**src/rtl/acc_feed.sv**
```systemverilog
// acc_feed: MSB-first serial driver for the acc accumulator interface (tx/add/clear).
// Define ACC_FEED_BUF_EN to add a one-entry holding buffer for back-to-back frames.
module acc_feed #(
  parameter int WIDTH = 33,
  parameter int GAP   = 1
) (
  input  logic             clk,
  input  logic             rst,
  input  logic [WIDTH-1:0] data_in,
  input  logic             load,
  input  logic             clr_req,
  output logic             ready,
  output logic             clr_ack,
  output logic             busy,
  output logic             done,
  output logic             tx,
  output logic             add,
  output logic             clear
);

  localparam int GAP_EFF = (GAP < 1) ? 1 : GAP;
  localparam int CNT_W   = (WIDTH > 1) ? $clog2(WIDTH) : 1;
  localparam int GCNT_W  = (GAP_EFF > 1) ? $clog2(GAP_EFF) : 1;
  localparam logic [CNT_W-1:0]  CNT_LAST  = CNT_W'(WIDTH - 1);
  localparam logic [GCNT_W-1:0] GCNT_LAST = GCNT_W'(GAP_EFF - 1);

  typedef enum logic [1:0] {
    ST_IDLE,
    ST_SEND,
    ST_GAP,
    ST_CLR
  } state_t;

  state_t            state;
  logic [WIDTH-1:0]  shreg;
  logic [WIDTH-1:0]  shreg_nx;
  logic [CNT_W-1:0]  cnt;
  logic [GCNT_W-1:0] gcnt;
  logic              launch;
  logic [WIDTH-1:0]  launch_word;

  assign shreg_nx = shreg << 1;

`ifdef ACC_FEED_BUF_EN
  logic             buf_valid;
  logic [WIDTH-1:0] buf_data;

  assign ready = (state == ST_IDLE || state == ST_SEND || state == ST_GAP)
                 && !buf_valid && !clr_req;

  // Words accepted mid-frame park here until the current frame's gap ends.
  always_ff @(posedge clk or posedge rst) begin
    if (rst) begin
      buf_valid <= 1'b0;
      buf_data  <= '0;
    end else if (load && ready && state != ST_IDLE) begin
      buf_valid <= 1'b1;
      buf_data  <= data_in;
    end else if (launch && buf_valid) begin
      buf_valid <= 1'b0;
    end
  end
`else
  assign ready = (state == ST_IDLE) && !clr_req;
`endif

  // A buffered word wins over a pending clear so clears never split queued data.
  always_comb begin
    launch      = 1'b0;
    launch_word = data_in;
    if (state == ST_IDLE && load && ready) begin
      launch = 1'b1;
    end
`ifdef ACC_FEED_BUF_EN
    if (buf_valid && (state == ST_IDLE || (state == ST_GAP && gcnt == '0))) begin
      launch      = 1'b1;
      launch_word = buf_data;
    end
`endif
  end

  always_ff @(posedge clk or posedge rst) begin
    if (rst) begin
      state   <= ST_IDLE;
      shreg   <= '0;
      cnt     <= '0;
      gcnt    <= '0;
      tx      <= 1'b0;
      add     <= 1'b0;
      clear   <= 1'b0;
      clr_ack <= 1'b0;
      busy    <= 1'b0;
      done    <= 1'b0;
    end else begin
      done <= 1'b0;
      if (launch) begin
        shreg <= launch_word;
        tx    <= launch_word[WIDTH-1];
        add   <= 1'b1;
        cnt   <= CNT_LAST;
        busy  <= 1'b1;
        state <= ST_SEND;
      end else begin
        case (state)
          ST_IDLE: begin
            if (clr_req) begin
              clear   <= 1'b1;
              clr_ack <= 1'b1;
              state   <= ST_CLR;
            end
          end
          ST_SEND: begin
            if (cnt == '0) begin
              add   <= 1'b0;
              tx    <= 1'b0;
              done  <= 1'b1;
              gcnt  <= GCNT_LAST;
              state <= ST_GAP;
            end else begin
              shreg <= shreg_nx;
              tx    <= shreg_nx[WIDTH-1];
              cnt   <= cnt - CNT_W'(1);
            end
          end
          ST_GAP: begin
            if (gcnt == '0) begin
              busy  <= 1'b0;
              state <= ST_IDLE;
            end else begin
              gcnt <= gcnt - GCNT_W'(1);
            end
          end
          ST_CLR: begin
            clear   <= 1'b0;
            clr_ack <= 1'b0;
            state   <= ST_IDLE;
          end
          default: state <= ST_IDLE;
        endcase
      end
    end
  end

endmodule
```
**config.mk**
```make
export PLATFORM = ihp-sg13g2
export DESIGN_NAME = acc_feed
export DESIGN_NICKNAME = d
export VERILOG_FILES = /design/src/rtl/acc_feed.sv
export SDC_FILE = /design/constraint.sdc
export NUM_CORES = 1
export LEC_CHECK = 0
export ABC_AREA = 0
export BUFFER_PORTS_ARGS = -buffer_cell sg13g2_buf_2
export CORE_MARGIN = 24
export CORE_UTILIZATION = 28
export CTS_BUF_LIST = sg13g2_buf_16
export CTS_CLUSTER_DIAMETER = 50
export DETAILED_ROUTE_END_ITERATION = 7
export GPL_ROUTABILITY_DRIVEN = 0
export PLACE_DENSITY = 0.45
export SLEW_MARGIN = 20
export SYNTH_ARGS = -nofsm -noshare
export SYNTH_HDL_FRONTEND = slang
export SYNTH_SLANG_ARGS = --single-unit
```
**constraint.sdc**
```tcl
create_clock -name clk -period 1.4 [get_ports clk]
set_input_delay 0.21 -clock clk [delete_from_list [all_inputs] [get_ports clk]]
set_output_delay 0.21 -clock clk [all_outputs]
set_load 0.005 [all_outputs]
```
### After elaboration in Yosys (flattened, before gate mapping)

Index checks and enable logic that the tools add are counted.

* logic and storage cells: 67
* register bits after elaboration: 46

* bitwise logic cells: 1
* $add $sub $neg: 2
* reductions and logical operators: 17
* muxes and demuxes: 28
* equal/unequal tests: 10

Operators by type and width (count)
* $mux 32: 3
* $mux 6: 3
* $mux 1: 15
* $reduce_bool 2->1: 5
* $ne 3x3->1 const B: 3
* $reduce_and 3->1: 3
* $mux 2: 4
* $pmux 2 s4: 1
* $logic_not 6->1: 1
* $ne 2x2->1 const B: 3
* $reduce_and 2->1: 3
* $sub 6x1->6 const B: 1
* $eq 2x2->1 const B: 2
* $pmux 1 s2: 2
* $logic_and 1x1->1: 3
* $eq 2x1->1 const B: 1
* $logic_not 2->1: 1
* $ne 2x1->1 const B: 1
* $logic_not 1->1: 1
* $not 1->1: 1
* $sub 1x1->1 const B: 1

### Depth between registers and ports, before layout

Gate-level depths: netlist of run 1.

* depth after elaboration: 6
* depth in mapped cells: 7
* gate-level depth less buffers: 4

### Least setup slack after synthesis of run 1

Ideal clock, no wire load.

* kind: flip-flop to flip-flop
* start: register cnt[3]
* end: register cnt[0]
* arrival time: 0.816 ns
* path slack: 0.457 ns
* path buffers: 2
* clock period less this slack: 0.943 ns
* library setup time: 0.127 ns
* stages on the path, launching flop included: 7
* path through: dfrbpq_1 or3_1 o21ai_1 buf_8 buf_16 nand3_1 o21ai_1

* cells in the longest elaborated chain, start to end: 3

Ends and longest elaborated chain
* start: declaration: line 37 `logic [CNT_W-1:0] cnt;`
* start signal: assignment: line 122 `cnt <= cnt - CNT_W'(1);`
* $logic_not 6->1: line 113 `if (cnt == '0) begin`
* $ne 2x2->1 (no line)
* $reduce_and 2->1 (no line)

Every way passes these cells.
A chain may end at the register's enable or synchronous reset.

### Final worst setup path of run 1

* start: register cnt[3]
* end: register shreg[18]

* cells in the longest elaborated chain, start to end: 3

Ends and longest elaborated chain
* $logic_not 6->1: line 113
* $ne 2x2->1 (no line)
* $reduce_and 2->1 (no line)
* end signal: assignment: line 97 `shreg <= launch_word;`
* end signal: assignment: line 120 `shreg <= shreg_nx;`
* end: declaration: line 35 `logic [WIDTH-1:0] shreg;`

Every way passes these cells.

==> metrics.md, run 1 <==
| Metric | Value |
|---|---|
| Status | `complete, no violations` |
| Initial DRC count | `94` |
| Critical Path Sink | `shreg[18]$_DFFE_PP0P_` |
| Total Routing Usage GR | `0.03907` |
| Leakage | `approximately 580 nW` |
| Worst reg2reg endpoint | `shreg[18]$_DFFE_PP0P_` |
| Final Hold Viols | `0` |
| # port buffers | `43` |
| Initial DRT Pass Iterations | `4` |
| PostCTS Resize Cnt | `0` |
| # Taps | `0` |
| Die Y | `approximately 170 um` |
| Setup violators final | `0` |
| Final Max Tran Viols | `0` |
| CP Max Fanout | `7` |
| Clock slew at reported path FFs | `about 0.020 ns` |
| Worst Setup End Kind | `register` |
| Max Cap Violations | `0` |
| Mapped Nets | `between 200 and 250` |
| Largest net degree at the start of global routing | `9` |
| Syn Inst Count | `between 200 and 250` |
| Power per Cell Area | `between 1000 and 1500 nW/um^2` |
| Slowest stage delay, CP | `0.31 ns` |
| Post-Layout Cell Count | `between 200 and 300` |
| Vias/cell | `roughly 6.1` |
| Final HPWL DP | `5943 um` |
| H-Tree Depth | `3` |
| Slew Limit Headroom | `0.8579` |
| Seq pwr share | `0.511` |
| DRC violations left | `0` |
| Top cells by area, synth | `dfrbpq_1, a22oi_1, nand3_1, nand2_1, buf_8` |
| Clock Power Share | `0.254` |
| Tmin final | `approximately 1.2 ns` |
| Routed Antenna Nets | `0` |
| Post-Place Cells | `between 200 and 300` |
| Crit path from | `cnt[3]$_DFFE_PP0P_` |
| Internal power | `between 0.003 and 0.004 W` |
| Final Routed Wirelength | `7700 um` |
| Core area | `13440 sq um` |
| Number of global-route vias before repair | `between 1.5k and 2k` |
| Peak VDD IR | `between 0.01 and 0.015 V` |
| Fmax | `0.8260 GHz` |
| Worst-margin pin slew | `around 0.36 ns` |
| Cts bufs inserted | `9` |
| Top cell type's share of synthesized area | `0.5598` |
| Num rows | `30` |
| TritonCTS clock tree | `done` |
| Max-fanout violation count | `0` |
| Net Sw Power | `0.001315 W` |
| Crit path required time | `approximately 1.4 ns` |
| Worst path slowest cell | `o21ai_1` |
| Worst Clk Skew | `0.002720 ns` |
| #FFs+latches synth | `45` |
| Global route total overflow | `0` |
| Worst Setup Path Type | `register to register` |
| Register area share after synthesis | `0.5598` |
| Cell with the most instances after synthesis | `dfrbpq_1` |
| Post-synth top cells | `dfrbpq_1, nand2_1, nand3_1, a22oi_1, o21ai_1` |
| TNS Setup | `0 ns` |
| Root Buffer | `buf_16` |
| Mapped cell area | `3939 sq um` |
| Post-CTS setup buffers | `0` |
| Global-route wire length before repair | `11990 um` |
| RSZ-0062 raised after global routing | `false` |
| Clk sink count | `between 40 and 50` |
| Nets@finish | `313` |
| Flop-to-flop setup slack | `~0.19 ns` |
| Vias | `about 1.7k` |
| Share of cells above drive strength 1 | `0.2383` |
| Wire length per cell | `between 20 and 30 um` |
| P&R area growth vs syn | `18.06%` |
| R2R cell count | `5` |
| CP Launch Type | `register` |
| Reg-to-Reg Start | `cnt[3]$_DFFE_PP0P_` |
| CP cell instances | `or3_1 > o21ai_1 > buf_1 > nand3_1 > nand2_1` |
| Max Buffers Root-to-Sink | `2` |
| Initial antenna violation count | `0` |
| Setup slack after layout | `0.1893 ns` |
| Switch share | `0.2496` |
| Worst-skew pair later-pin latency | `between 0.15 and 0.2 ns` |
| Die ar. | `between 20000 and 30000 sq um` |
| Synthesis Warnings | `1` |
| Final Cycle Share | `0.8648` |
| Worst Hold Depth | `3` |
| Avg Inst Size Synth | `18.85 sq um` |
| Ys flop type | `dfrbpq_1` |
| Combinational Power Share | `0.235` |
| Leading area contributor after synthesis | `dfrbpq_1` |
| Post-synth cell types | `26` |
| Num ports | `44` |
| Die Wd | `between 150 and 200 um` |
| Worst slack at placement | `between 0.15 and 0.2 ns` |
| Critical Path AT | `1.26 ns` |
| ANT cells | `0` |
| Worst Hold Class | `input pin to register` |
| Hold buffer count at CTS | `0` |
| Initial Util | `0.2930` |
[per-stage QoR]
stage	utilization	power, W	hold slack (ns)	cell area [sq um]
after floorplan	-	0.003897	0.2649	3939
after global placement	0.3143	0.003976	0.2773	4226
after detailed placement	0.3143	0.003972	0.2823	4226
after CTS	0.3459	0.005326	0.2126	4650
after global routing	0.3459	0.005571	0.2215	4650
final	0.3459	0.005268	0.2261	4650
[per-layer routing]
| layer | track usage | routed length (um) | vias up |
|---|---|---|---|
| Metal1 | - | - | 926 |
| Metal4 | 0 | 24 | 0 |
| Metal5 | 0 | 0 | - |
| Metal2 | 0.08218 | 3593 | 745 |
| Metal3 | 0.07447 | 4082 | 8 |
[cells in the final DEF (no fill, tap or decap), drive strengths merged, types with 2 or more instances in the layout]
master,count
o21ai,10
nor2,4
buf,82
nor3,6
nand2,36
or4,2
dfrbpq,45
a21oi,7
nand3,34
inv,9
or3,2
a22oi,32
[cells by family after synthesis]
kind of cell | share of synthesized area
AOI/OAI and AO/OA | 0.1319
buffers and inverters | 0.1023
and+or+nand+nor | 0.2060
DFF | 0.5598
[power groups by stage]
stage / Sequential (W) / Clock [W] / Combinational [W]
2_1_floorplan: 0.00265 / 0 / 0.00125
3_3_place_gp: 0.00271 / 0 / 0.00127
3_5_place_dp: 0.00271 / 0 / 0.00127
4_1_cts: 0.00270 / 0.00136 / 0.00126
5_1_grt: 0.00274 / 0.00142 / 0.00142
6_report: 0.00269 / 0.00134 / 0.00124
[worst max-delay path, delay by kind of cell (launching register included)]
kind	cells	cell delay [ns]
AND/OR/NAND/NOR	3	0.35
AO/OA/AOI/OAI	1	0.31
flip-flops	1	0.23
buffers and inverters	1	0.21
[registers in the layout (all words and copies together) (netlist names)]
name / count
add: 1
busy: 1
clear: 1
cnt: 6
done: 1
shreg: 32
state: 2
tx: 1
[worst min-delay path by stage]
stage / slack (ns) / from / endpoint
after floorplan: 0.26 / shreg[31]$_DFFE_PP0P_ / shreg[31]$_DFFE_PP0P_
after global placement: 0.28 / shreg[13]$_DFFE_PP0P_ / shreg[13]$_DFFE_PP0P_
after detailed placement: 0.28 / shreg[13]$_DFFE_PP0P_ / shreg[13]$_DFFE_PP0P_
after CTS: 0.21 / data_in[0] / shreg[0]$_DFFE_PP0P_
after global routing: 0.22 / data_in[21] / shreg[21]$_DFFE_PP0P_
final: 0.23 / data_in[0] / shreg[0]$_DFFE_PP0P_
[layout make-up]
type,instances,area [sq um]
clock buffers,9,408.2
inverters,6,32.66
repair buffers,73,656.8
fillers,881,8794
clock inverters,3,16.33
multi-input cells,141,1332
flip-flops and latches,45,2205
Note: power is estimated with default switching activity, not from simulation.
==> run 2: changes to the inputs <==
- CORE_MARGIN: 24 -> 30
==> metrics.md, run 2 (synthesized netlist as in run 1, its figures left out) <==
| Metric | Value |
|---|---|
| Status | `complete, no violations (unchanged)` |
| Worst-margin pin slew | `0.2239 ns (was 0.3562 ns)` |
| Die ar. | `31900 sq um (was 27760 sq um)` |
| Hold buffer count at CTS | `0 (unchanged)` |
| Core area | `13840 sq um (was 13440 sq um)` |
| Num ports | `44 (unchanged)` |
| Top flop regs | `shreg (32), cnt (6), state (2) (unchanged)` |
| Power per Cell Area | `1139 nW/um^2 (was 1133 nW/um^2)` |
| Net Sw Power | `0.001323 W (was 0.001315 W)` |
| Vias | `1675 (was 1679)` |
| Largest net degree at the start of global routing | `9 (unchanged)` |
| Routed Antenna Nets | `0 (unchanged)` |
| Worst-skew pair later-pin latency | `0.16 ns (about the same)` |
| H-Tree Depth | `3 (unchanged)` |
| Share of cells above drive strength 1 | `0.2591 (was 0.2383)` |
| Fmax | `0.8251 GHz (was 0.8260 GHz)` |
| Final Max Tran Viols | `0 (unchanged)` |
| Flop-to-flop setup slack | `0.19 ns (about the same)` |
| Initial antenna violation count | `0 (unchanged)` |
| CP Launch Type | `register (unchanged)` |
| Combinational Power Share | `0.235 (about the same)` |
| Initial Util | `0.2847 (was 0.2930)` |
| Worst slack at placement | `0.1963 ns (was 0.1814 ns)` |
| Top Layer Used | `Metal4 (unchanged)` |
| Total Routing Usage GR | `0.03386 (was 0.03907)` |
| R2R cell count | `6 (was 5)` |
| TritonCTS clock tree | `done (unchanged)` |
| Final core occ | `0.3353 (was 0.3459)` |
| Final Routed Wirelength | `7820 um (was 7700 um)` |
| Setup violators final | `0 (unchanged)` |
| Most frequent cells in the layout | `buf_2, dfrbpq_1, nand2_1 (unchanged)` |
| Worst Setup Path Type | `register to register (unchanged)` |
| P&R area growth vs syn | `17.78% (was 18.06%)` |
| Crit path required time | `1.44 ns (about the same)` |
| Biggest register | `shreg (unchanged)` |
| Max-fanout violation count | `0 (unchanged)` |
| # Taps | `0 (unchanged)` |
| Tmin final | `1.212 ns (was 1.211 ns)` |
| Initial DRC count | `61 (was 94)` |
| # port buffers | `43 (unchanged)` |
| ANT cells | `0 (unchanged)` |
| Clk sink count | `45 (unchanged)` |
| Worst Setup End Kind | `register (unchanged)` |
| Number of global-route vias before repair | `1810 (was 1842)` |
| Final Hold Viols | `0 (unchanged)` |
| Slowest stage delay, CP | `0.23 ns (was 0.31 ns)` |
| TNS Setup | `0 ns (unchanged)` |
| Crit path from | `cnt[3]$_DFFE_PP0P_ (unchanged)` |
| Max Cap Violations | `0 (unchanged)` |
| CP Max Fanout | `8 (was 7)` |
| Commonest non-fill, non-tap cell in the layout | `buf_2 (unchanged)` |
| Seq pwr share | `0.510 (was 0.511)` |
| Clock slew at reported path FFs | `0.02 ns (about the same)` |
| Initial DRT Pass Iterations | `4 (unchanged)` |
| Vias/cell | `6.113 (was 6.061)` |
| Num rows | `31 (was 30)` |
| Setup slack after layout | `0.1881 ns (was 0.1893 ns)` |
| Global route total overflow | `0 (unchanged)` |
| Cts bufs inserted | `9 (unchanged)` |
| Final HPWL DP | `6092 um (was 5943 um)` |
| Worst Clk Skew | `0.001514 ns (was 0.002720 ns)` |
| Post-CTS setup buffers | `0 (unchanged)` |
| DRC violations left | `0 (unchanged)` |
| RSZ-0062 raised after global routing | `false (unchanged)` |
| Nets@finish | `310 (was 313)` |
| CP cell instances | `or3_1 > o21ai_1 > buf_2 > buf_1 > nand3_1 > nand2_1 (was or3_1 > o21ai_1 > buf_1 > nand3_1 > nand2_1)` |
| Wire length per cell | `28.54 um (was 27.80 um)` |
| Worst Hold Class | `input pin to register (unchanged)` |
| Internal power | `0.003962 W (was 0.003952 W)` |
| Metal3 wire length | `3908 um (was 4082 um)` |
| Critical Path Sink | `shreg[12]$_DFFE_PP0P_ (was shreg[18]$_DFFE_PP0P_)` |
| Max Buffers Root-to-Sink | `2 (unchanged)` |
| Max reg flops | `32 (unchanged)` |
| Peak VDD IR | `0.01267 V (was 0.01346 V)` |
| Die Y | `178.6 um (was 166.6 um)` |
| Root Buffer | `buf_16 (unchanged)` |
| Reg-to-Reg Start | `cnt[3]$_DFFE_PP0P_ (unchanged)` |
| Switch share | `0.2504 (was 0.2496)` |
| Final Cycle Share | `0.8657 (was 0.8648)` |
| Global-route wire length before repair | `11840 um (was 11990 um)` |
| Worst path slowest cell | `dfrbpq_1 (was o21ai_1)` |
| Worst reg2reg endpoint | `shreg[12]$_DFFE_PP0P_ (was shreg[18]$_DFFE_PP0P_)` |
| Clock Power Share | `0.254 (about the same)` |
| Slew Limit Headroom | `0.9107 (was 0.8579)` |
| Leakage | `597.0 nW (was 576.2 nW)` |
| Critical Path AT | `1.25 ns (was 1.26 ns)` |
| Metal2 WL | `3882 um (was 3593 um)` |
| Die Wd | `178.6 um (was 166.6 um)` |
| Metal4 wire len | `30 um (was 24 um)` |
| PostCTS Resize Cnt | `0 (unchanged)` |
run 2: cell types whose count changed in the layout (fill, tap and decap cells not counted):
cell   delta
buf_1     -8
buf_2     +3
buf_4     +3
buf_8     -1
run 2: stage by stage:
step	area, sq um	std cells	power (W)	hold WS (ns)
2_1_floorplan	3939	209	0.003897	0.2649
3_3_place_gp	4215	262	0.003967	0.2763
3_5_place_dp	4215	262	0.003966	0.2845
4_1_cts	4639	274	0.005327	0.2214
5_1_grt	4639	274	0.005551	0.2286
6_report	4639	274	0.005286	0.2284
run 2: worst min path at each step:
stage / from / end / slack [ns] / cells past startpoint
global placement: shreg[13]$_DFFE_PP0P_ / shreg[13]$_DFFE_PP0P_ / 0.28 / 2
detailed placement: shreg[1]$_DFFE_PP0P_ / shreg[1]$_DFFE_PP0P_ / 0.28 / 2
CTS: data_in[32] / tx$_DFFE_PP0P_ / 0.22 / 3
finish: data_in[32] / tx$_DFFE_PP0P_ / 0.23 / 3
global route: data_in[8] / shreg[8]$_DFFE_PP0P_ / 0.23 / 3
floorplan: shreg[31]$_DFFE_PP0P_ / shreg[31]$_DFFE_PP0P_ / 0.26 / 2
run 2: critical path: cells and delay by family (launching register included):
family	cells	cell delay (ns)
compound gates	1	0.15
buf+inv	2	0.35
flops	1	0.23
simple gates	3	0.37
run 2: final cells by class:
cell class,instances,area (sq um)
clock inverters,3,16.33
repair buffers,70,645.9
fillers,924,9197
multi-input cells,141,1332
flip-flops and latches,45,2205
clock buffers,9,408.2
inverters,6,32.66
run 2: power by group through the flow:
| stage | sequential (W) | combinational (W) | clock (W) |
|---|---|---|---|
| floorplan | 0.00265 | 0.00125 | 0 |
| global route | 0.00274 | 0.00140 | 0.00141 |
| global placement | 0.00270 | 0.00126 | 0 |
| finish | 0.00270 | 0.00124 | 0.00134 |
| CTS | 0.00270 | 0.00126 | 0.00137 |
| detailed placement | 0.00271 | 0.00125 | 0 |
run 2: layer usage:
layer,up-vias,track usage
Metal1,919,-
Metal2,749,0.07559
Metal3,7,0.06118
Metal4,0,0
Metal5,-,0
==> run 3: changes to the inputs <==
- CORE_ASPECT_RATIO: unset -> 2
==> metrics.md, run 3 (synthesized netlist as in run 1, its figures left out) <==
| Metric | Value |
|---|---|
| Die Y | `227.7 um (was 178.6 um)` |
| Setup slack after layout | `0.2138 ns (was 0.1881 ns)` |
| Final Routed Wirelength | `8682 um (was 7820 um)` |
| Vias | `1703 (was 1675)` |
| Peak VDD IR | `0.006251 V (was 0.01267 V)` |
| Share of cells above drive strength 1 | `0.2509 (was 0.2591)` |
| Vias/cell | `6.104 (was 6.113)` |
| Die ar. | `32770 sq um (was 31900 sq um)` |
| Largest net degree at the start of global routing | `9 (unchanged)` |
| ANT cells | `0 (unchanged)` |
| Worst Clk Skew | `0.002596 ns (was 0.001514 ns)` |
| Seq pwr share | `0.501 (was 0.510)` |
| Worst slack at placement | `0.2104 ns (was 0.1963 ns)` |
| Power per Cell Area | `1151 nW/um^2 (was 1139 nW/um^2)` |
| Initial Util | `0.2836 (was 0.2847)` |
| Status | `complete, no violations (unchanged)` |
| Worst Setup Path Type | `register to register (unchanged)` |
| Post-CTS setup buffers | `0 (unchanged)` |
| Clock Power Share | `0.248 (was 0.254)` |
| # port buffers | `43 (unchanged)` |
| Top flop regs | `shreg (32), cnt (6), state (2) (unchanged)` |
| Worst Setup End Kind | `register (unchanged)` |
| H-Tree Depth | `3 (unchanged)` |
| Die Wd | `143.9 um (was 178.6 um)` |
| Final Max Tran Viols | `0 (unchanged)` |
| # Taps | `0 (unchanged)` |
| Max Cap Violations | `0 (unchanged)` |
| Slew Limit Headroom | `0.8739 (was 0.9107)` |
| Setup violators final | `0 (unchanged)` |
| Worst Hold Class | `input pin to register (unchanged)` |
| Hold buffer count at CTS | `0 (unchanged)` |
| Final Hold Viols | `0 (unchanged)` |
| Core area | `13890 sq um (was 13840 sq um)` |
| Number of global-route vias before repair | `1868 (was 1810)` |
| P&R area growth vs syn | `18.98% (was 17.78%)` |
| TritonCTS clock tree | `done (unchanged)` |
| Max Buffers Root-to-Sink | `2 (unchanged)` |
| Commonest non-fill, non-tap cell in the layout | `buf_2 (unchanged)` |
| Critical Path AT | `1.23 ns (was 1.25 ns)` |
| Global route total overflow | `0 (unchanged)` |
| Total Routing Usage GR | `0.03811 (was 0.03386)` |
| Initial antenna violation count | `0 (unchanged)` |
| Max-fanout violation count | `0 (unchanged)` |
| Routed Antenna Nets | `0 (unchanged)` |
| Clk sink count | `45 (unchanged)` |
| Initial DRT Pass Iterations | `4 (unchanged)` |
| Switch share | `0.2548 (was 0.2504)` |
| FF/Latch Area | `2205 sq um (unchanged)` |
| Final HPWL DP | `6894 um (was 6092 um)` |
| Fmax | `0.8430 GHz (was 0.8251 GHz)` |
| Combinational Power Share | `0.252 (was 0.235)` |
| Wire length per cell | `31.12 um (was 28.54 um)` |
| Nets@finish | `315 (was 310)` |
| CP Max Fanout | `8 (unchanged)` |
| Crit path required time | `1.44 ns (about the same)` |
| Internal power | `0.004019 W (was 0.003962 W)` |
| Num ports | `44 (unchanged)` |
| Net Sw Power | `0.001374 W (was 0.001323 W)` |
| Multi-input gate area in the final layout | `1332 sq um (unchanged)` |
| Max reg flops | `32 (unchanged)` |
| CP Launch Type | `register (unchanged)` |
| Global-route wire length before repair | `12980 um (was 11840 um)` |
| Biggest register | `shreg (unchanged)` |
| Num rows | `44 (was 31)` |
| Final Cycle Share | `0.8473 (was 0.8657)` |
| Tmin final | `1.186 ns (was 1.212 ns)` |
| Worst-margin pin slew | `0.3162 ns (was 0.2239 ns)` |
| RSZ-0062 raised after global routing | `false (unchanged)` |
| Metal3 wire length | `3731 um (was 3908 um)` |
| Metal2 WL | `4935 um (was 3882 um)` |
| PostCTS Resize Cnt | `0 (unchanged)` |
| Worst-skew pair later-pin latency | `0.16 ns (about the same)` |
| Most frequent cells in the layout | `buf_2, dfrbpq_1, nand2_1 (unchanged)` |
| TNS Setup | `0 ns (unchanged)` |
| Leakage | `596.9 nW (was 597.0 nW)` |
| Initial DRC count | `49 (was 61)` |
| DRC violations left | `0 (unchanged)` |
| Cts bufs inserted | `9 (unchanged)` |
| Metal4 wire len | `15 um (was 30 um)` |
| Root Buffer | `buf_16 (unchanged)` |
| Number of fill cells | `935 (was 924)` |
| Clock slew at reported path FFs | `0.02 ns (about the same)` |
run 3: changes by cell type in the layout (fill, tap and decap cells not counted), sizes merged:
cell,change
buf,+5
run 3: metal layers:
metal	vias to the layer above	part of all wire	track usage
Metal1	930	-	-
Metal2	769	0.57	0.09851
Metal3	4	0.43	0.05795
Metal4	0	0.0017	0
Metal5	-	0	0
run 3: critical path, cell delays in order (launching register included):
cell	delay [ns]
dfrbpq_1	0.23
or3_1	0.19
o21ai_1	0.28
buf_2	0.22
nand3_1	0.10
nand2_1	0.05
run 3: stage by stage:
| stage | power (W) | utilization | cell area (sq um) | cells | hold WS, ns |
|---|---|---|---|---|---|
| floorplan | 0.003897 | - | 3939 | 209 | 0.2649 |
| global placement | 0.004083 | 0.3068 | 4262 | 267 | 0.2820 |
| detailed placement | 0.004100 | 0.3068 | 4262 | 267 | 0.2841 |
| CTS | 0.005455 | 0.3374 | 4687 | 279 | 0.2139 |
| global route | 0.005692 | 0.3374 | 4687 | 279 | 0.2178 |
| finish | 0.005394 | 0.3374 | 4687 | 279 | 0.2280 |
run 3: power groups by stage:
stage               Sequential, W  Clock, W  Combinational, W
floorplan                 0.00265         0           0.00125
global placement          0.00271         0           0.00137
detailed placement        0.00271         0           0.00139
CTS                       0.00270   0.00136           0.00139
global route              0.00274   0.00140           0.00154
finish                    0.00270   0.00134           0.00136
run 3: final timing paths:
path | from | end | slack [ns] | depth (start not counted)
setup / recovery | cnt[3]$_DFFE_PP0P_ | shreg[18]$_DFFE_PP0P_ | 0.21 | 5
hold / removal | data_in[32] | tx$_DFFE_PP0P_ | 0.23 | 3
setup reg to reg | cnt[3]$_DFFE_PP0P_ | shreg[18]$_DFFE_PP0P_ | 0.21 | 5
hold reg to reg | shreg[23]$_DFFE_PP0P_ | shreg[23]$_DFFE_PP0P_ | 0.29 | 2
max in group asynchronous | rst | shreg[29]$_DFFE_PP0P_ | 0.67 | 4
min in group asynchronous | rst | shreg[13]$_DFFE_PP0P_ | 0.43 | 2
run 3: cell type report:
| class | instances | area share |
|---|---|---|
| clock buffers | 9 | 0.08711 |
| clock inverters | 3 | 0.003484 |
| inverters | 6 | 0.006969 |
| multi-input cells | 141 | 0.2842 |
| flip-flops and latches | 45 | 0.4704 |
| repair buffers | 75 | 0.1479 |
